### src/rtl/trap_sequencer_if.sv
// Bundles the control-unit side of the trap sequencer. The control unit
// drives requests and hazard information and reads back the sequence strobes.
interface trap_sequencer_if #(
    parameter int N_EXC = 4,
    parameter int N_IRQ = 3,
    parameter int VEC_W = 4
);
    logic             stall;
    logic [N_EXC-1:0] exc_req;
    logic [N_IRQ-1:0] irq_req;
    logic             irq_en;
    logic             rti;

    logic             busy;
    logic [1:0]       trap_kind;
    logic [VEC_W-1:0] vec_sel;
    logic             flush;
    logic             push_pc;
    logic             push_flags;
    logic             load_vec;
    logic             in_service;
    logic [N_EXC-1:0] exc_pending;
    logic [N_IRQ-1:0] irq_pending;

    modport master (
        output stall, exc_req, irq_req, irq_en, rti,
        input  busy, trap_kind, vec_sel, flush, push_pc, push_flags,
               load_vec, in_service, exc_pending, irq_pending
    );

    modport slave (
        input  stall, exc_req, irq_req, irq_en, rti,
        output busy, trap_kind, vec_sel, flush, push_pc, push_flags,
               load_vec, in_service, exc_pending, irq_pending
    );
endinterface

### src/rtl/trap_sequencer.sv
// Trap and interrupt sequencer. Latches exception and interrupt requests,
// arbitrates them by fixed priority (lowest index first, exceptions before
// interrupts) and walks the flush / push / vector-load sequence one strobe
// per cycle. A stall holds the current step and suppresses its strobe.
module trap_sequencer #(
    parameter int N_EXC = 4,
    parameter int N_IRQ = 3,
    parameter int VEC_W = 4
) (
    input  logic             clk,
    input  logic             reset,
    trap_sequencer_if.slave  bus
);

    typedef enum logic [2:0] {
        RST_VEC    = 3'd0,
        IDLE       = 3'd1,
        FLUSH      = 3'd2,
        PUSH_PC    = 3'd3,
        PUSH_FLAGS = 3'd4,
        LOAD_VEC   = 3'd5
    } state_t;

    state_t           state_r;
    state_t           state_next_s;

    logic [N_EXC-1:0] exc_pending_r;
    logic [N_IRQ-1:0] irq_pending_r;
    logic [N_IRQ-1:0] irq_q_r;
    logic             in_service_r;
    logic [1:0]       kind_r;
    logic [VEC_W-1:0] vec_r;

    logic [N_EXC-1:0] exc_onehot_s;
    logic [VEC_W-1:0] exc_vec_s;
    logic [N_IRQ-1:0] irq_onehot_s;
    logic [VEC_W-1:0] irq_vec_s;
    logic             idle_go_s;
    logic             grant_exc_s;
    logic             grant_irq_s;
    logic [N_EXC-1:0] exc_clr_s;
    logic [N_IRQ-1:0] irq_clr_s;
    logic             busy_s;
    logic             flush_s;
    logic             push_pc_s;
    logic             push_flags_s;
    logic             load_vec_s;

    // Lowest-index pending request of each class and its vector number.
    always_comb begin
        exc_onehot_s = {N_EXC{1'b0}};
        exc_vec_s    = {VEC_W{1'b0}};
        irq_onehot_s = {N_IRQ{1'b0}};
        irq_vec_s    = {VEC_W{1'b0}};
        for (int i = N_EXC - 1; i >= 0; i--) begin
            exc_onehot_s = exc_pending_r[i] ? ({{(N_EXC-1){1'b0}}, 1'b1} << i) : exc_onehot_s;
            exc_vec_s    = exc_pending_r[i] ? VEC_W'(i + 1) : exc_vec_s;
        end
        for (int j = N_IRQ - 1; j >= 0; j--) begin
            irq_onehot_s = irq_pending_r[j] ? ({{(N_IRQ-1){1'b0}}, 1'b1} << j) : irq_onehot_s;
            irq_vec_s    = irq_pending_r[j] ? VEC_W'(j + 1 + N_EXC) : irq_vec_s;
        end
    end

    // Grants only fire from an unstalled IDLE; exceptions ignore masking.
    assign idle_go_s   = (state_r == IDLE) && !bus.stall;
    assign grant_exc_s = idle_go_s && (|exc_pending_r);
    assign grant_irq_s = idle_go_s && !(|exc_pending_r) && bus.irq_en
                         && !in_service_r && (|irq_pending_r);
    assign exc_clr_s   = grant_exc_s ? exc_onehot_s : {N_EXC{1'b0}};
    assign irq_clr_s   = grant_irq_s ? irq_onehot_s : {N_IRQ{1'b0}};

    // Next-state selection and Moore strobe decode; stall gates every strobe.
    always_comb begin
        state_next_s = state_r;
        busy_s       = 1'b1;
        flush_s      = 1'b0;
        push_pc_s    = 1'b0;
        push_flags_s = 1'b0;
        load_vec_s   = 1'b0;
        case (state_r)
            RST_VEC: begin
                load_vec_s = !bus.stall;
                if (!bus.stall) begin
                    state_next_s = IDLE;
                end else begin
                    state_next_s = RST_VEC;
                end
            end
            IDLE: begin
                busy_s = 1'b0;
                if (grant_exc_s || grant_irq_s) begin
                    state_next_s = FLUSH;
                end else begin
                    state_next_s = IDLE;
                end
            end
            FLUSH: begin
                flush_s = !bus.stall;
                if (!bus.stall) begin
                    state_next_s = PUSH_PC;
                end else begin
                    state_next_s = FLUSH;
                end
            end
            PUSH_PC: begin
                push_pc_s = !bus.stall;
                if (bus.stall) begin
                    state_next_s = PUSH_PC;
                end else if (kind_r == 2'b11) begin
                    state_next_s = PUSH_FLAGS;
                end else begin
                    state_next_s = LOAD_VEC;
                end
            end
            PUSH_FLAGS: begin
                push_flags_s = !bus.stall;
                if (!bus.stall) begin
                    state_next_s = LOAD_VEC;
                end else begin
                    state_next_s = PUSH_FLAGS;
                end
            end
            LOAD_VEC: begin
                load_vec_s = !bus.stall;
                if (!bus.stall) begin
                    state_next_s = IDLE;
                end else begin
                    state_next_s = LOAD_VEC;
                end
            end
            default: begin
                state_next_s = RST_VEC;
            end
        endcase
    end

    // Sequence state register.
    always_ff @(posedge clk or negedge reset) begin
        if (!reset) begin
            state_r <= RST_VEC;
        end else begin
            state_r <= state_next_s;
        end
    end

    // Trap kind and vector: captured at grant, cleared on return to IDLE.
    always_ff @(posedge clk or negedge reset) begin
        if (!reset) begin
            kind_r <= 2'b01;
            vec_r  <= {VEC_W{1'b0}};
        end else if (grant_exc_s) begin
            kind_r <= 2'b10;
            vec_r  <= exc_vec_s;
        end else if (grant_irq_s) begin
            kind_r <= 2'b11;
            vec_r  <= irq_vec_s;
        end else if ((state_next_s == IDLE) && (state_r != IDLE)) begin
            kind_r <= 2'b00;
            vec_r  <= {VEC_W{1'b0}};
        end else begin
            kind_r <= kind_r;
            vec_r  <= vec_r;
        end
    end

    // Pending latches and irq edge detect; a new request beats a same-edge clear.
    always_ff @(posedge clk or negedge reset) begin
        if (!reset) begin
            exc_pending_r <= {N_EXC{1'b0}};
            irq_pending_r <= {N_IRQ{1'b0}};
            irq_q_r       <= {N_IRQ{1'b0}};
        end else begin
            exc_pending_r <= (exc_pending_r & ~exc_clr_s) | bus.exc_req;
            irq_pending_r <= (irq_pending_r & ~irq_clr_s) | (bus.irq_req & ~irq_q_r);
            irq_q_r       <= bus.irq_req;
        end
    end

    // In-service flag: an interrupt grant sets it and beats a same-edge rti.
    always_ff @(posedge clk or negedge reset) begin
        if (!reset) begin
            in_service_r <= 1'b0;
        end else begin
            in_service_r <= grant_irq_s | (in_service_r & ~bus.rti);
        end
    end

    assign bus.busy        = busy_s;
    assign bus.trap_kind   = kind_r;
    assign bus.vec_sel     = vec_r;
    assign bus.flush       = flush_s;
    assign bus.push_pc     = push_pc_s;
    assign bus.push_flags  = push_flags_s;
    assign bus.load_vec    = load_vec_s;
    assign bus.in_service  = in_service_r;
    assign bus.exc_pending = exc_pending_r;
    assign bus.irq_pending = irq_pending_r;

endmodule

### src/flat_wrapper.sv
// flat-port wrapper written by rule: the top's interface ports become plain ports
module trap_sequencer_flat 
#(
    parameter int N_EXC = 4,
    parameter int N_IRQ = 3,
    parameter int VEC_W = 4
)
  (clk, reset, bus_stall, bus_exc_req, bus_irq_req, bus_irq_en, bus_rti, bus_busy, bus_trap_kind, bus_vec_sel, bus_flush, bus_push_pc, bus_push_flags, bus_load_vec, bus_in_service, bus_exc_pending, bus_irq_pending);
  trap_sequencer_if #(.N_EXC(N_EXC), .N_IRQ(N_IRQ), .VEC_W(VEC_W)) bus_i ();
  input  logic clk;
  input  logic reset;
  input wire logic [$bits(bus_i.stall)-1:0] bus_stall;
  input wire logic [$bits(bus_i.exc_req)-1:0] bus_exc_req;
  input wire logic [$bits(bus_i.irq_req)-1:0] bus_irq_req;
  input wire logic [$bits(bus_i.irq_en)-1:0] bus_irq_en;
  input wire logic [$bits(bus_i.rti)-1:0] bus_rti;
  output wire logic [$bits(bus_i.busy)-1:0] bus_busy;
  output wire logic [$bits(bus_i.trap_kind)-1:0] bus_trap_kind;
  output wire logic [$bits(bus_i.vec_sel)-1:0] bus_vec_sel;
  output wire logic [$bits(bus_i.flush)-1:0] bus_flush;
  output wire logic [$bits(bus_i.push_pc)-1:0] bus_push_pc;
  output wire logic [$bits(bus_i.push_flags)-1:0] bus_push_flags;
  output wire logic [$bits(bus_i.load_vec)-1:0] bus_load_vec;
  output wire logic [$bits(bus_i.in_service)-1:0] bus_in_service;
  output wire logic [$bits(bus_i.exc_pending)-1:0] bus_exc_pending;
  output wire logic [$bits(bus_i.irq_pending)-1:0] bus_irq_pending;
  assign bus_i.stall = bus_stall;
  assign bus_i.exc_req = bus_exc_req;
  assign bus_i.irq_req = bus_irq_req;
  assign bus_i.irq_en = bus_irq_en;
  assign bus_i.rti = bus_rti;
  assign bus_busy = bus_i.busy;
  assign bus_trap_kind = bus_i.trap_kind;
  assign bus_vec_sel = bus_i.vec_sel;
  assign bus_flush = bus_i.flush;
  assign bus_push_pc = bus_i.push_pc;
  assign bus_push_flags = bus_i.push_flags;
  assign bus_load_vec = bus_i.load_vec;
  assign bus_in_service = bus_i.in_service;
  assign bus_exc_pending = bus_i.exc_pending;
  assign bus_irq_pending = bus_i.irq_pending;
  trap_sequencer #(.N_EXC(N_EXC), .N_IRQ(N_IRQ), .VEC_W(VEC_W)) u_core (.clk(clk), .reset(reset), .bus(bus_i));
endmodule
### config.mk
export PLATFORM = asap7
export DESIGN_NAME = trap_sequencer_flat
export DESIGN_NICKNAME = d
export VERILOG_FILES = /design/src/rtl/trap_sequencer_if.sv /design/src/rtl/trap_sequencer.sv /design/src/flat_wrapper.sv
export SDC_FILE = /design/constraint.sdc
export NUM_CORES = 1
export LEC_CHECK = 0
export BUFFER_PORTS_ARGS = -buffer_cell BUFx2_ASAP7_75t_R
export CAP_MARGIN = 20
export CORE_MARGIN = 2.5
export CORE_UTILIZATION = 30
export CORNER = TC
export CTS_CLUSTER_DIAMETER = 8
export DETAILED_ROUTE_END_ITERATION = 12
export MAX_ROUTING_LAYER = M5
export SYNTH_ARGS = -nofsm -noshare
export SYNTH_HDL_FRONTEND = slang
export SYNTH_SLANG_ARGS = --single-unit
### constraint.sdc
# times in ps, capacitances in fF
create_clock -name clk -period 410 [get_ports clk]
set_clock_uncertainty 10 [all_clocks]
set_input_delay 61.5 -clock clk [delete_from_list [all_inputs] [get_ports clk]]
set_output_delay 61.5 -clock clk [all_outputs]
set_load 2 [all_outputs]
### asap7_excerpts/config.mk
# Excerpt of asap7/config.mk
# A value set with ?= is a default, which the design's own settings replace.
export DONT_USE_CELLS          = *x1p*_ASAP7* *xp*_ASAP7*
export DONT_USE_CELLS          += SDF* ICG*
export IO_PLACER_H             ?= M4
export IO_PLACER_V             ?= M5
export PLACE_DENSITY ?= 0.60
export MIN_ROUTING_LAYER       ?= M2
export MIN_CLK_ROUTING_LAYER   ?= M4
export MAX_ROUTING_LAYER       ?= M7
### asap7_excerpts/tech.lef
# Excerpt of asap7/lef/asap7_tech_1x_201209.lef
LAYER M2
  TYPE ROUTING ;
  DIRECTION HORIZONTAL ;
  WIDTH 0.018 ;
  PITCH 0.045 0.036 ;
END M2
LAYER M3
  TYPE ROUTING ;
  DIRECTION VERTICAL ;
  PITCH 0.036 ;
  WIDTH 0.018 ;
END M3
LAYER M4
  TYPE ROUTING ;
  DIRECTION HORIZONTAL ;
  PITCH 0.048 ;
  WIDTH 0.024 ;
END M4
LAYER M5
  TYPE ROUTING ;
  DIRECTION VERTICAL ;
  PITCH 0.048 ;
  WIDTH 0.024 ;
END M5
LAYER M6
  TYPE ROUTING ;
  DIRECTION HORIZONTAL ;
  PITCH 0.064 ;
  WIDTH 0.032 ;
END M6
LAYER M7
  TYPE ROUTING ;
  DIRECTION VERTICAL ;
  PITCH 0.064 ;
  WIDTH 0.032 ;
  TYPE ROUTING ;
  DIRECTION VERTICAL ;
END M7
# Excerpt of asap7/lef/asap7sc7p5t_28_R_1x_220121a.lef
SITE asap7sc7p5t
  CLASS CORE ;
  SIZE 0.054 BY 0.270 ;
END asap7sc7p5t
### asap7_excerpts/setRC.tcl
# Excerpt of asap7/setRC.tcl
# Resistance in kohm and capacitance in fF, per um of wire. Final timing uses extracted values instead.
set_layer_rc -layer M2 -resistance 4.62311E-02 -capacitance 1.84542E-01
set_layer_rc -layer M3 -resistance 3.63251E-02 -capacitance 1.53955E-01
set_layer_rc -layer M4 -resistance 2.03083E-02 -capacitance 1.89434E-01
set_layer_rc -layer M5 -resistance 1.93005E-02 -capacitance 1.71593E-01
set_layer_rc -layer M6 -resistance 1.18619E-02 -capacitance 1.76146E-01
set_layer_rc -layer M7 -resistance 1.25311E-02 -capacitance 1.47030E-01
set_wire_rc -signal -resistance 3.23151E-02 -capacitance 1.73323E-01
set_wire_rc -clock -resistance 5.13971E-02 -capacitance 1.44549E-01
### asap7_excerpts/cells.lib
/* An excerpt, not the whole library; the values are those that the flow read. It holds, for a
   selection of cell families, the type with the most instances after synthesis of the first run. It
   also covers part of the worst setup path after layout of the first run. Delay tables are given
   for some arcs of that path, cut to the rows and columns near its slews and loads. Where several
   tables fit an arc's edges, the slowest sets its delay; tables that set no delay on this path are
   left out. All files have the units and conditions of the first. Other cells, attributes and
   tables are omitted. */
/* asap7/lib/NLDM/asap7sc7p5t_AO_RVT_TT_nldm_211120.lib.gz */
library (asap7sc7p5t_AO_RVT_TT_nldm_211120) {
  delay_model : table_lookup;
  capacitive_load_unit (1,ff);
  leakage_power_unit : "1pW";
  time_unit : "1ps";
  voltage_unit : "1V";
  input_threshold_pct_fall : 50;
  input_threshold_pct_rise : 50;
  nom_temperature : 25;
  nom_voltage : 0.7;
  output_threshold_pct_fall : 50;
  output_threshold_pct_rise : 50;
  slew_lower_threshold_pct_fall : 10;
  slew_lower_threshold_pct_rise : 10;
  slew_upper_threshold_pct_fall : 90;
  slew_upper_threshold_pct_rise : 90;
  operating_conditions (PVT_0P7V_25C) {
    process : 1;
    temperature : 25;
    voltage : 0.7;
  }
  cell (AO21x1_ASAP7_75t_R) {
    area : 0.08748;
    leakage_power () {
      value : 121.333;
    }
    pin (Y) {
      direction : output;
      function : "(A1 * A2) + (B)";
      max_capacitance : 46.08;
    }
    pin (A1) {
      direction : input;
      capacitance : 0.556025;
    }
    pin (A2) {
      direction : input;
      capacitance : 0.57002;
    }
    pin (B) {
      direction : input;
      capacitance : 0.570737;
    }
  }
}
/* asap7/lib/NLDM/asap7sc7p5t_INVBUF_RVT_TT_nldm_220122.lib.gz */
library (asap7sc7p5t_INVBUF_RVT_TT_nldm_211120) {
  lu_table_template (delay_template_7x7_x1) {
    variable_1 : input_net_transition;
    variable_2 : total_output_net_capacitance;
  }
  cell (BUFx2_ASAP7_75t_R) {
    area : 0.0729;
    pin (Y) {
      direction : output;
      function : "A";
      max_capacitance : 92.16;
      timing () {
        related_pin : "A";
        timing_sense : positive_unate;
        timing_type : combinational;
        cell_rise (delay_template_7x7_x1) {
          index_1 ("10, 20, 40, 80");
          index_2 ("1.44, 2.88");
          values ( \
            "18.9382, 22.2233", \
            "22.2077, 25.515", \
            "27.6291, 31.04", \
            "34.9755, 38.488" \
          );
        }
      }
    }
    pin (A) {
      direction : input;
      capacitance : 0.534279;
    }
  }
  cell (INVx1_ASAP7_75t_R) {
    area : 0.04374;
    leakage_power () {
      value : 51.1588;
    }
    pin (Y) {
      direction : output;
      function : "!A";
      max_capacitance : 46.08;
    }
    pin (A) {
      direction : input;
      capacitance : 0.619928;
    }
  }
}
/* asap7/lib/NLDM/asap7sc7p5t_SEQ_RVT_TT_nldm_220123.lib */
library (asap7sc7p5t_SEQ_RVT_TT_nldm_220123) {
  lu_table_template (delay_template_7x7) {
    variable_1 : input_net_transition;
    variable_2 : total_output_net_capacitance;
  }
  cell (DFFASRHQNx1_ASAP7_75t_R) {
    area : 0.37908;
    leakage_power () {
      value : 288.555;
    }
    pin (QN) {
      direction : output;
      function : "IQN";
      max_capacitance : 46.08;
      timing () {
        related_pin : "CLK";
        timing_sense : non_unate;
        timing_type : rising_edge;
        cell_rise (delay_template_7x7) {
          index_1 ("20, 40");
          index_2 ("5.76, 11.52");
          values ( \
            "84.197, 108.496", \
            "89.7751, 114.05" \
          );
        }
      }
    }
    pin (CLK) {
      direction : input;
      capacitance : 0.462899;
    }
    pin (D) {
      direction : input;
      capacitance : 0.561679;
    }
    pin (RESETN) {
      direction : input;
      capacitance : 0.73979;
    }
    pin (SETN) {
      direction : input;
      capacitance : 1.07945;
    }
    ff (IQN,IQNN) {
      clear : "!SETN";
      clocked_on : "CLK";
      next_state : "!D";
      preset : "!RESETN";
    }
  }
}
/* asap7/lib/NLDM/asap7sc7p5t_SIMPLE_RVT_TT_nldm_211120.lib.gz */
library (asap7sc7p5t_SIMPLE_RVT_TT_nldm_211120) {
  lu_table_template (delay_template_7x7_x1) {
    variable_1 : input_net_transition;
    variable_2 : total_output_net_capacitance;
  }
  cell (AND3x1_ASAP7_75t_R) {
    area : 0.08748;
    leakage_power () {
      value : 100.76;
    }
    pin (Y) {
      direction : output;
      function : "(A * B * C)";
      max_capacitance : 46.08;
      timing () {
        related_pin : "C";
        timing_sense : positive_unate;
        timing_type : combinational;
        cell_rise (delay_template_7x7_x1) {
          index_1 ("10, 20, 40, 80");
          index_2 ("1.44, 2.88, 5.76");
          values ( \
            "28.0267, 34.4878, 46.3021", \
            "29.7683, 36.2138, 48.0218", \
            "32.7618, 39.3041, 51.1692", \
            "37.2865, 43.9505, 56.0574" \
          );
        }
      }
    }
    pin (A) {
      direction : input;
      capacitance : 0.589755;
    }
    pin (B) {
      direction : input;
      capacitance : 0.553015;
    }
    pin (C) {
      direction : input;
      capacitance : 0.55229;
    }
  }
  cell (NAND2x1_ASAP7_75t_R) {
    area : 0.08748;
    leakage_power () {
      value : 91.2355;
    }
    pin (Y) {
      direction : output;
      function : "(!A) + (!B)";
      max_capacitance : 46.08;
    }
    pin (A) {
      direction : input;
      capacitance : 0.990183;
    }
    pin (B) {
      direction : input;
      capacitance : 0.990331;
    }
  }
  cell (XNOR2x1_ASAP7_75t_R) {
    area : 0.17496;
    pin (Y) {
      direction : output;
      function : "(A * B) + (!A * !B)";
      max_capacitance : 46.08;
      timing () {
        related_pin : "B";
        timing_sense : positive_unate;
        timing_type : combinational;
        when : "A";
        cell_rise (delay_template_7x7_x1) {
          index_1 ("40, 80");
          index_2 ("0.72, 1.44");
          values ( \
            "26.5616, 28.6793", \
            "32.2689, 34.4642" \
          );
        }
      }
    }
    pin (A) {
      direction : input;
      capacitance : 1.51956;
    }
    pin (B) {
      direction : input;
      capacitance : 1.51635;
    }
  }
}
* Word level (Yosys, flattened, before mapping)
Cells that the tools add are included.
Widths: inputs -> output; s select.
** Cells by class
- Bitwise logic cells :: 11
- Reduce and logical (&&, ||, !) cells :: 16
- Equality and inequality tests :: 8
- Multiplexer cells :: 35
** Operators with widths (number)
- $mux 4 :: 13
- $mux 3 :: 8
- $pmux 3 s6 :: 1
- $mux 1 :: 9
- $mux 2 :: 4
- $logic_and 1x1->1 :: 7
- $and 3x3->3 :: 2
- $eq 3x1->1 const B :: 2
- $eq 3x2->1 const B :: 2
- $eq 3x3->1 const B :: 2
- $not 3->3 :: 2
- $and 4x4->4 :: 1
- $not 4->4 :: 1
- $or 4x4->4 :: 1
- $reduce_or 4->1 :: 1
- $logic_not 1->1 :: 3
- $logic_not 3->1 :: 1
- $ne 3x1->1 const B :: 1
- $or 3x3->3 :: 1
- $reduce_bool 3->1 :: 1
- $reduce_or 3->1 :: 1
- $eq 2x2->1 const B :: 1
- $reduce_or 2->1 :: 1
- $and 1x1->1 :: 1
- 3 further kinds :: 3
** Storage, ports and cells
- Logic and storage cells :: 77
- Bits in registers :: 20
- Bits of input ports :: 12

* Depth between registers and ports, before layout
Gate-level depths: netlist of the first run.
- Word-level depth :: 14
- Gate-level depth with buffers :: 5

* Worst setup path after synthesis of the first run
OpenSTA, ideal clock, no wires.
- Kind :: register -> register
- Start :: register u_core.state_r[0]
- End :: register u_core.vec_r[2] (netlist: u_core.bus.vec_sel[2])
- Period minus slack after synthesis :: 239.2 ps
- Required time :: 379.5 ps
- Path slack :: 170.8 ps
- Library setup time :: 20.5 ps
- Cell stages (with the launch flop) :: 5
- Buffers on the path :: 0
- Arrival time :: 208.6 ps
- Path through :: DFFASRHQNx1 > NOR2x2 > AND2x4 > AND4x1 > AO221x2
** On the way
- Cells in the longest elaborated chain, start to end :: 12
- Elaborated cells on any way between the ends :: 21
** Ends and longest elaborated chain
- start: declaration :: line trap_sequencer.sv:24 : state_t state_r;
- start signal: assignment :: line trap_sequencer.sv:143 : state_r <= state_next_s;
- $eq 3x1->1 :: line trap_sequencer.sv:66, trap_sequencer.sv:81
- $logic_and 1x1->1 :: line trap_sequencer.sv:66 : assign idle_go_s = (state_r == IDLE) && !bus.stall;
- $logic_and 1x1->1 (2 in series) :: line trap_sequencer.sv:68 : assign grant_irq_s = idle_go_s && !(|exc_pending_r) && bus.irq_en
- $logic_and 1x1->1 (2 in series) :: line trap_sequencer.sv:69 : && !in_service_r && (|irq_pending_r);
- $logic_or 1x1->1 :: line trap_sequencer.sv:92 : if (grant_exc_s || grant_irq_s) begin
- $mux 2 :: line trap_sequencer.sv:92
- $pmux 3 s6 :: line trap_sequencer.sv:81 : case (state_r)
- $eq 3x1->1 :: line trap_sequencer.sv:158 : end else if ((state_next_s == IDLE) && (state_r != IDLE)) begin
- $logic_and 1x1->1 :: line trap_sequencer.sv:158
- $reduce_bool 3->1 (no line)
- end signal: assignment :: line trap_sequencer.sv:157 : vec_r <= irq_vec_s;
- end signal: assignment :: line trap_sequencer.sv:160 : vec_r <= {VEC_W{1'b0}};
- end signal: assignment :: line trap_sequencer.sv:163 : vec_r <= vec_r;
- end: declaration :: line trap_sequencer.sv:32 : logic [VEC_W-1:0] vec_r;
Several ways; a longest one is shown, not always the timed one.
A chain may end at the register's enable or synchronous reset.

* Worst setup path after layout of the first run
- Start :: register u_core.state_r[0]
- End :: output bus_load_vec
** On the way
- Cells in the longest elaborated chain, start to end :: 3
- Elaborated cells on any way between the ends :: 4
** Ends and longest elaborated chain
- $eq 3x3->1 / $logic_not 3->1 (equally long branches) :: line trap_sequencer.sv:81
- $reduce_or 2->1 (no line) (*)
- $mux 1 (*)
- end: declaration :: line flat_wrapper.sv:23 : output wire logic [$bits(bus_i.load_vec)-1:0] bus_load_vec;
Mark *: on every way between the ends. The rest lies on a longest branch, timed or not.

* Cells and area after synthesis of the first run, for the excerpt's cell types
** Instances and area
- DFFASRHQNx1 :: number 19, total area 7.203 um2
- INVx1 :: number 18, total area 0.787 um2
- AO21x1 :: number 9, total area 0.787 um2
- NAND2x1 :: number 8, total area 0.700 um2
- AND3x1 :: number 5, total area 0.437 um2
- XNOR2x1 :: number 1, total area 0.175 um2
- BUFx2 :: number 1, total area 0.073 um2
- other types (20) :: number 32, total area 3.732 um2
- total :: number 93, total area 13.895 um2

* Slew, load and delay along the final worst setup path of the first run
With extracted wires. A load is pins plus wire; the timer also models wire resistance, so a delay can differ from the table's value at that load.
** Start of the path
- Kind :: register -> output
- Clock arrival at the launching flip-flop :: 45.4 ps
** Arc by arc
- DFFASRHQNx1 :: timing arc CLK->QN, edge in and out rise->rise, input wire delay 0.0 ps, input transition 32.9 ps, fanout 6, load capacitance 6.42 fF, arc delay 90.4 ps, arrival at the output 135.8 ps
- XNOR2x1 :: timing arc B->Y, edge in and out rise->rise, input wire delay 0.5 ps, input transition 70.6 ps, fanout 1, load capacitance 0.62 fF, arc delay 30.6 ps, arrival at the output 166.9 ps
- AND3x1 :: timing arc C->Y, edge in and out rise->rise, input wire delay 0.0 ps, input transition 23.4 ps, fanout 3, load capacitance 2.86 fF, arc delay 36.6 ps, arrival at the output 203.6 ps
- BUFx2 :: timing arc A->Y, edge in and out rise->rise, input wire delay 0.1 ps, input transition 32.0 ps, fanout 1, load capacitance 2.29 fF, arc delay 27.3 ps, arrival at the output 230.9 ps
** At the end point
- Arrival time :: 231.3 ps
- Required time :: 338.5 ps
- Path slack :: 107.2 ps

==> metrics, run 1 <==
slowest stage cell, crit path DFFASRHQNx1; total die area 139 µm²; Data arrival, critical path 231 ps; status complete, no violations; Post-Route WL 315 µm; Hold Path Class input port to flip-flop; Final GP Congestion 0.542; DRT antenna net count 0; Sinks on Clock Net 19; synthesized netlist cell count 93; Slew Limit Fails 0; Syn Area/Cell 0.149 µm²; crit-path cells XNOR2x1, AND3x1, BUFx2; Hold Violations, Final 0; crit path launch u_core.state_r[0]$_DFF_PN0_; share of post-route cells with drive strength above 1 31.7%; M2 WL 118 µm; CTS max path bufs 2; CP Launch Type flip-flop; worst path bufs/invs 1; Yosys reg bits 19; max_slew headroom 74.5%; CTS root buffer BUFx2; Detailed Routing Iterations Pass 1 2; Starting DRT DRC Count 28; Synth cell types 27; antenna cells 0; reg2reg end u_core.bus.vec_sel[2]$_DFFE_PN0P_; RSZ-0062 raised after global routing false; DR DRC count 0; CTS tree built; crit end category primary output; LEAKAGE 12.7 nW; CTS resizes 0; routed wl M4 40 µm; r2r setup slk 156 ps; reg2reg start u_core.state_r[0]$_DFF_PN0_; Seq/Total Area, Yosys 51.8%; Starting Density 31.8%; post-detail-place hpwl 270 µm; nets 158; Max Cap Violations 0; measured slew at the worst slew-check pin 81.7 ps; Pwr per Cell Area 9840 nW/µm²; Core Footprint 43.7 µm²; Yosys Warn Count 1; setup ws final 107 ps; Setup crit end bus_load_vec; Crit. path cell count 3; CP max FO 6; Synth-to-Final Area Change 34.4%; gr ovfl total 0; Synth async-reset ratio 100%; Yosys top cell area share 51.8%; htree depth 1; Cell Rows 24; Post-Syn Area 13.9 µm²; # setup viols final 0; Die Y 11.8 µm; Final min period 303 ps; M3 Wirelength 138 µm; most common cell in the synthesized netlist DFFASRHQNx1; vias in the first global route 997; Worst EP required 339 ps; WS Path Type flip-flop to primary output; overall routing resource usage 3.76%; vias 1,005; Synth area leader DFFASRHQNx1; global-route wire length before repair 510 µm; largest net degree at the start of global routing 20; Top Metal Used M5; top cells by area, synth DFFASRHQNx1, AO21x1, INVx1, NAND2x1, OAI21x1; # port buffers 29; Top Ports 31; ys flop type DFFASRHQNx1; Reg clk slew, reported paths 36 ps; maximum vdd drop 1.52 mV; CTS buffer count 3; Crit path largest cell delay 90 ps; DP Worst Slack 160 ps; reg2reg path depth 4; Max Clk Rate 3300 MHz; most common library cells after synthesis DFFASRHQNx1, INVx1, AO21x1; WL/cell 1.63 µm; Final Cycle Share 73.8%; setup_tns 0 ps; Top Family by Delay on Critical Path flip-flops; Die W 11.8 µm; Worst-Skew Late Latency 47 ps; vias per cell 5.21
==> kinds of logic after synthesis <==
family	count (synthesis)	synth area share (%)
and+or+nand+nor	28	21.1
AOI/OAI and AO/OA	23	18.4
buffers and inverters	20	6.82
DFF	19	51.8
other	2	0.630
xor gates and xnor gates	1	1.26
==> final cells by class <==
type	count	area, µm²
tie	20	0.875
clock buffer	4	0.423
fill	232	25.1
timing repair buffer	32	2.33
tap	48	1.40
inverter	18	0.787
multi-input combinational	52	5.66
sequential	19	7.20
==> registers in the layout (all words and copies together), names as in the netlist <==
register / cells
u_core.bus.in_service: 1
u_core.irq_q_r: 3
u_core.state_r: 3
u_core.bus.trap_kind: 2
u_core.bus.exc_pending: 4
u_core.bus.irq_pending: 3
u_core.bus.vec_sel: 3
==> per-layer routing <==
metal,global-route usage [%],up-vias
M1,-,395
M2,6.04,539
M3,5.22,52
M4,1.82,19
M5,1.12,0
M6,-,0
M7,-,-
==> per-stage QoR <==
step           cell area [µm²]  hold WS (ps)  power, mW  util [%]  std cells
2_1_floorplan             14.7          24.8      0.130         -        111
3_3_place_gp              18.0          50.6      0.150      41.2        186
3_5_place_dp              18.0          50.9      0.151      41.2        186
4_1_cts                   18.6          1.22      0.186      42.5        192
5_1_grt                   18.7          3.96      0.192      42.7        193
6_report                  18.7          5.58      0.184      42.7        193
==> how the worst min path moves through the flow <==
stage / startpoint / endpoint / depth (start not counted)
2_1_floorplan: reset / u_core.bus.trap_kind[0]$_DFFE_PN1P_ / 0
3_3_place_gp: u_core.irq_q_r[1]$_DFF_PN0_ / u_core.bus.irq_pending[1]$_DFF_PN0_ / 1
3_5_place_dp: u_core.irq_q_r[1]$_DFF_PN0_ / u_core.bus.irq_pending[1]$_DFF_PN0_ / 1
4_1_cts: bus_irq_req[1] / u_core.irq_q_r[1]$_DFF_PN0_ / 1
5_1_grt: bus_rti / u_core.bus.in_service$_DFF_PN0_ / 2
6_report: bus_rti / u_core.bus.in_service$_DFF_PN0_ / 2
==> cells in the final DEF (no fill, tap or decap) <==
cell type    netlist  layout
AO221x1            1       1
XNOR2x1            1       1
AND4x2             1       1
OR3x1              2       2
AO221x2            2       2
TIELOx1            1       1
AO22x1             1       1
OAI21x1            4       4
AND4x1             3       3
BUFx2              1      35
OR4x1              1       1
AND2x2             3       3
NAND3x1            1       1
DFFASRHQNx1       19      19
AND2x4             1       1
BUFx10             0       1
NOR2x2             1       1
OA211x2            1       1
AOI21x1            3       3
TIEHIx1            1      19
INVx1             18      18
NAND2x1            8       8
AND3x1             5       5
NOR2x1             1       1
AND5x2             1       1
AO21x1             9       9
AO32x1             2       2
==> report_power, final <==
| group | internal, mW | leakage [nW] | switching [mW] | total [mW] |
|---|---|---|---|---|
| sequential | 0.0608 | 3.43 | 0.0126 | 0.0734 |
| combinational | 0.0334 | 8.76 | 0.0414 | 0.0748 |
| clock | 0.0178 | 0.512 | 0.0178 | 0.0356 |
| total | 0.112 | 12.7 | 0.0718 | 0.184 |
==> repair_timing <==
item,in CTS,in global routing
hold buffers,2,1
endpoints found under the hold margin,2,1
setup buffers,0,0
endpoints found under the setup margin,0,0
No activity file was read; power rests on OpenSTA's default activity.
==> inputs of run 2 (changes only) <==
Clock period 410 ps to 300 ps, I/O delays scaled along.
==> metrics, run 2 (synthesis results as in run 1) <==
GR Util M3 5.46% (was 5.22%); reg2reg path depth 4 (unchanged); most frequent cells in the layout BUFx2, DFFASRHQNx1, TIEHIx1, INVx1, AO21x1 (unchanged); Storage cell area 7.20 µm² (unchanged); htree depth 1 (unchanged); Core Util, Final 43.6% (was 42.7%); worst hold start bus_irq_req[1] (was bus_rti); Slew Limit Fails 0 (unchanged); M2 WL 118 µm (unchanged); status complete, no violations (unchanged); Die Y 11.8 µm (unchanged); antenna cells 0 (unchanged); CTS tree built (unchanged); Final GP Congestion 0.548 (was 0.542); crit end category primary output (unchanged); Fill cells 240 (was 232); CTS root buffer BUFx2 (unchanged); gr ovfl total 0 (unchanged); max_slew headroom 72.8% (was 74.5%); LEAKAGE 12.9 nW (was 12.7 nW); CP max FO 6 (unchanged); Worst-Skew Late Latency 45 ps (was 47 ps); CTS max path bufs 2 (unchanged); Data arrival, critical path 231 ps (about the same); Pwr per Cell Area 12,600 nW/µm² (was 9840 nW/µm²); hold depth 2 (unchanged); CTS resizes 0 (unchanged); Hold Path Class input port to flip-flop (unchanged); setup_tns 0 ps (unchanged); reg2reg start u_core.bus.exc_pending[1]$_DFF_PN0_ (was u_core.state_r[0]$_DFF_PN0_); # setup viols final 0 (unchanged); vias 1,055 (was 1,005); Core Footprint 43.7 µm² (unchanged); Reg clk slew, reported paths 32 ps (was 36 ps); crit-path cells XNOR2x1, AND3x1, BUFx2 (unchanged); WL/cell 1.61 µm (was 1.63 µm); Die W 11.8 µm (unchanged); M2 Use GR 5.53% (was 6.04%); global-route wire length before repair 503 µm (was 510 µm); commonest non-fill, non-tap cell in the layout BUFx2 (unchanged); GR peak layer M2 (unchanged); slowest stage cell, crit path DFFASRHQNx1 (unchanged); share of post-route cells with drive strength above 1 34.9% (was 31.7%); WS Path Type flip-flop to primary output (unchanged); Top Family by Delay on Critical Path flip-flops (unchanged); Worst EP required 245 ps (was 339 ps); Post-Route WL 322 µm (was 315 µm); vias in the first global route 1,006 (was 997); Synth-to-Final Area Change 37.1% (was 34.4%); RSZ-0062 raised after global routing false (unchanged); hold endpoint u_core.irq_q_r[1]$_DFF_PN0_ (was u_core.bus.in_service$_DFF_PN0_); routed wl M4 39 µm (was 40 µm); total die area 139 µm² (unchanged); Hold Violations, Final 0 (unchanged); largest net degree at the start of global routing 20 (unchanged); Max Clk Rate 3500 MHz; worst path bufs/invs 1 (unchanged); overall routing resource usage 3.74% (was 3.76%); CP Launch Type flip-flop (unchanged); reg2reg end u_core.bus.vec_sel[1]$_DFFE_PN0P_ (was u_core.bus.vec_sel[2]$_DFFE_PN0P_); r2r setup slk 48 ps (was 156 ps); vias per cell 5.28 (was 5.21); Max Cap Violations 0 (unchanged); max reg flops 4 (unchanged); Cell Rows 24 (unchanged); maximum vdd drop 2.32 mV (was 1.52 mV); DR DRC count 0 (unchanged); Final min period 286 ps; Final Cycle Share 95.3%; Sinks on Clock Net 19 (unchanged); M4 usage 2.14% (was 1.82%); Starting Density 31.8% (unchanged); measured slew at the worst slew-check pin 87.1 ps (was 81.7 ps); M3 Wirelength 148 µm (was 138 µm); Top Ports 31 (unchanged); post-detail-place hpwl 270 µm (about the same); Detailed Routing Iterations Pass 1 4 (was 2); DRT antenna net count 0 (unchanged); Crit path largest cell delay 90 ps (about the same); nets 165 (was 158); CTS buffer count 3 (unchanged); Starting DRT DRC Count 21 (was 28); Multi-input gate area 5.66 µm² (unchanged); # port buffers 29 (unchanged)
[run 2: worst reg2reg max path, stage by stage (launching register included)]
cell and delay, ps:
DFFASRHQNx1 77, AND4x2 50, AND5x2 49, AND3x1 27, AO221x2 22
[run 2: layer usage]
metal,share of wire [%],vias up
M2,37,572
M5,5.0,0
M4,12,18
M6,0,0
M3,46,55
M7,0,-
M1,-,410
[run 2: area by class of cell]
class / instances / share of cell area, %
flip-flops and latches: 19 / 37.8
multi-input cells: 52 / 29.7
repair buffers: 39 / 14.9
well taps: 48 / 7.35
tie cells: 20 / 4.59
inverters: 18 / 4.13
clock buffers: 4 / 1.53
[run 2: worst max-delay path by stage]
stage                                 from                           endpoint  slack (ps)  cells after the start
2_1_floorplan  u_core.state_r[0]$_DFF_PN0_  u_core.bus.vec_sel[2]$_DFFE_PN0P_          61                      4
3_3_place_gp   u_core.state_r[0]$_DFF_PN0_  u_core.bus.vec_sel[2]$_DFFE_PN0P_          56                      4
3_5_place_dp   u_core.state_r[0]$_DFF_PN0_  u_core.bus.vec_sel[2]$_DFFE_PN0P_          52                      4
4_1_cts        u_core.state_r[0]$_DFF_PN0_                       bus_load_vec          12                      3
5_1_grt        u_core.state_r[0]$_DFF_PN0_                       bus_load_vec           6                      3
6_report       u_core.state_r[0]$_DFF_PN0_                       bus_load_vec          14                      3
[run 2: power by group]
group	switching [mW]	total, mW	internal, mW
Sequential	0.0174	0.101	0.0832
Clock	0.0223	0.0359	0.0136
Combinational	0.0569	0.104	0.0468
Total	0.0966	0.240	0.144
[run 2: metrics by stage]
stage	area, µm²	setup WS [ps]	hold WS, ps	total power [mW]	instances
final	19.1	14.1	4.13	0.240	200
after global routing	19.1	5.90	1.13	0.252	200
after CTS	18.7	11.6	0.188	0.242	195
after detailed placement	18.0	51.8	41.7	0.206	186
after global placement	18.0	55.9	41.6	0.204	186
after floorplan	14.7	60.8	8.33	0.178	111
[run 2: timing repair]
item | in CTS | in global routing
hold endpoints to repair | 22 | 5
setup buffers | 0 | 0
hold buffers | 5 | 5
==> inputs of run 3 (changes only) <==
Settings changed: PLACE_DENSITY_LB_ADDON from default to 0.15.
==> metrics, run 3 (synthesis results as in run 1) <==
worst path bufs/invs 1 (unchanged); Die Y 11.8 µm (unchanged); Core Footprint 43.7 µm² (unchanged); Starting Density 31.8% (unchanged); CTS resizes 0 (unchanged); global-route wire length before repair 491 µm (was 503 µm); gr ovfl total 0 (unchanged); Worst EP required 245 ps (about the same); DR DRC count 0 (unchanged); crit-path cells XNOR2x1, AND3x1, BUFx2 (unchanged); CTS tree built (unchanged); max reg flops 4 (unchanged); Final min period 288 ps (was 286 ps); reg2reg end u_core.bus.vec_sel[2]$_DFFE_PN0P_ (was u_core.bus.vec_sel[1]$_DFFE_PN0P_); Worst-Skew Late Latency 47 ps (was 45 ps); LEAKAGE 13.3 nW (was 12.9 nW); Synth-to-Final Area Change 39.1% (was 37.1%); Slew Limit Fails 0 (unchanged); WS Path Type flip-flop to primary output (unchanged); htree depth 1 (unchanged); post-detail-place hpwl 272 µm (was 270 µm); Top Family by Delay on Critical Path flip-flops (unchanged); commonest non-fill, non-tap cell in the layout BUFx2 (unchanged); vias in the first global route 958 (was 1,006); Post-CTS Setup Inserts 0 (unchanged); # port buffers 29 (unchanged); crit end category primary output (unchanged); CTS buffer count 3 (unchanged); share of post-route cells with drive strength above 1 35.7% (was 34.9%); Cell Rows 24 (unchanged); CTS root buffer BUFx2 (unchanged); slowest stage cell, crit path DFFASRHQNx1 (unchanged); reg2reg path depth 4 (unchanged); setup_tns 0 ps (unchanged); Pwr per Cell Area 13,100 nW/µm² (was 12,600 nW/µm²); Final Cycle Share 96.1% (was 95.3%); CTS max path bufs 2 (unchanged); CP Launch Type flip-flop (unchanged); Final GP Congestion 0.545 (was 0.548); overall routing resource usage 3.69% (was 3.74%); status complete, no violations (unchanged); Max Cap Violations 0 (unchanged); vias 1,027 (was 1,055); Hold Violations, Final 0 (unchanged); max_slew headroom 73.1% (was 72.8%); WL/cell 1.63 µm (was 1.61 µm); r2r setup slk 47 ps (was 48 ps); CP max FO 6 (unchanged); Die W 11.8 µm (unchanged); Starting DRT DRC Count 22 (was 21); measured slew at the worst slew-check pin 86.2 ps (was 87.1 ps); RSZ-0062 raised after global routing false (unchanged); Top Ports 31 (unchanged); total die area 139 µm² (unchanged); Crit. path cell count 3 (unchanged); Sinks on Clock Net 19 (unchanged); Max Clk Rate 3470 MHz (was 3500 MHz); vias per cell 5.08 (was 5.28); post-route design area 19.3 µm² (was 19.1 µm²); reg2reg start u_core.state_r[0]$_DFF_PN0_ (was u_core.bus.exc_pending[1]$_DFF_PN0_); Crit path largest cell delay 91 ps (was 90 ps); DP Area 18.0 µm² (unchanged); # setup viols final 0 (unchanged); Post-Route WL 330 µm (was 322 µm); nets 167 (was 165); Data arrival, critical path 233 ps (was 231 ps); maximum vdd drop 2.04 mV (was 2.32 mV); Hold Path Class input port to asynchronous set/reset pin (was input port to flip-flop); Reg clk slew, reported paths 36 ps (was 32 ps); largest net degree at the start of global routing 20 (unchanged); Detailed Routing Iterations Pass 1 2 (was 4); antenna cells 0 (unchanged); most frequent cells in the layout BUFx2, DFFASRHQNx1, TIEHIx1, INVx1, AO21x1 (unchanged); DRT antenna net count 0 (unchanged)
[run 3: cell count changes in the layout (fill, tap and decap cells not counted)]
| cell | delta |
|---|---|
| BUFx2 | +1 |
| BUFx10 | +1 |
[run 3: stage by stage]
stage / power [mW] / hold slack [ps] / util (%) / setup slack, ps / cells
6_report: 0.254 / 6.75 / 44.2 / 11.6 / 202
5_1_grt: 0.265 / 5.42 / 44.2 / 2.68 / 202
4_1_cts: 0.257 / 6.08 / 44.2 / 8.77 / 202
3_5_place_dp: 0.207 / 41.5 / 41.2 / 51.2 / 186
3_3_place_gp: 0.205 / 41.5 / 41.2 / 55.4 / 186
2_1_floorplan: 0.178 / 8.33 / - / 60.8 / 111
[run 3: layer usage]
layer | up-vias | GRT usage, % | routed length [µm]
M2 | 553 | 5.51 | 126
M7 | - | - | 0
M3 | 45 | 5.22 | 145
M5 | 0 | 0.857 | 12
M1 | 413 | - | -
M4 | 16 | 2.40 | 45
M6 | 0 | - | 0
[run 3: worst max path at each step]
stage | startpoint | endpoint
final | u_core.state_r[0]$_DFF_PN0_ | bus_load_vec
after global routing | u_core.state_r[0]$_DFF_PN0_ | bus_load_vec
after CTS | u_core.state_r[0]$_DFF_PN0_ | bus_load_vec
after detailed placement | u_core.state_r[0]$_DFF_PN0_ | u_core.bus.vec_sel[2]$_DFFE_PN0P_
after global placement | u_core.state_r[0]$_DFF_PN0_ | u_core.bus.vec_sel[2]$_DFFE_PN0P_
after floorplan | u_core.state_r[0]$_DFF_PN0_ | u_core.bus.vec_sel[2]$_DFFE_PN0P_
[run 3: timing repair]
item,4_1_cts,5_1_grt
hold buffers,12,0
hold endpoints to repair,26,0
setup endpoints to repair,0,0
[run 3: report_power, final]
group | leakage (nW) | internal, mW | switching [mW] | total, mW
Combinational | 9.38 | 0.0471 | 0.0577 | 0.105
Clock | 0.512 | 0.0243 | 0.0241 | 0.0484
Sequential | 3.43 | 0.0831 | 0.0174 | 0.100
Total | 13.3 | 0.154 | 0.0991 | 0.254
[run 3: cell type report]
class / instances / area, µm²
tie cells: 20 / 0.875
multi-input cells: 52 / 5.66
fillers: 239 / 24.4
repair buffers: 41 / 2.99
well taps: 48 / 1.40
inverters: 18 / 0.787
clock buffers: 4 / 0.423
flip-flops and latches: 19 / 7.20
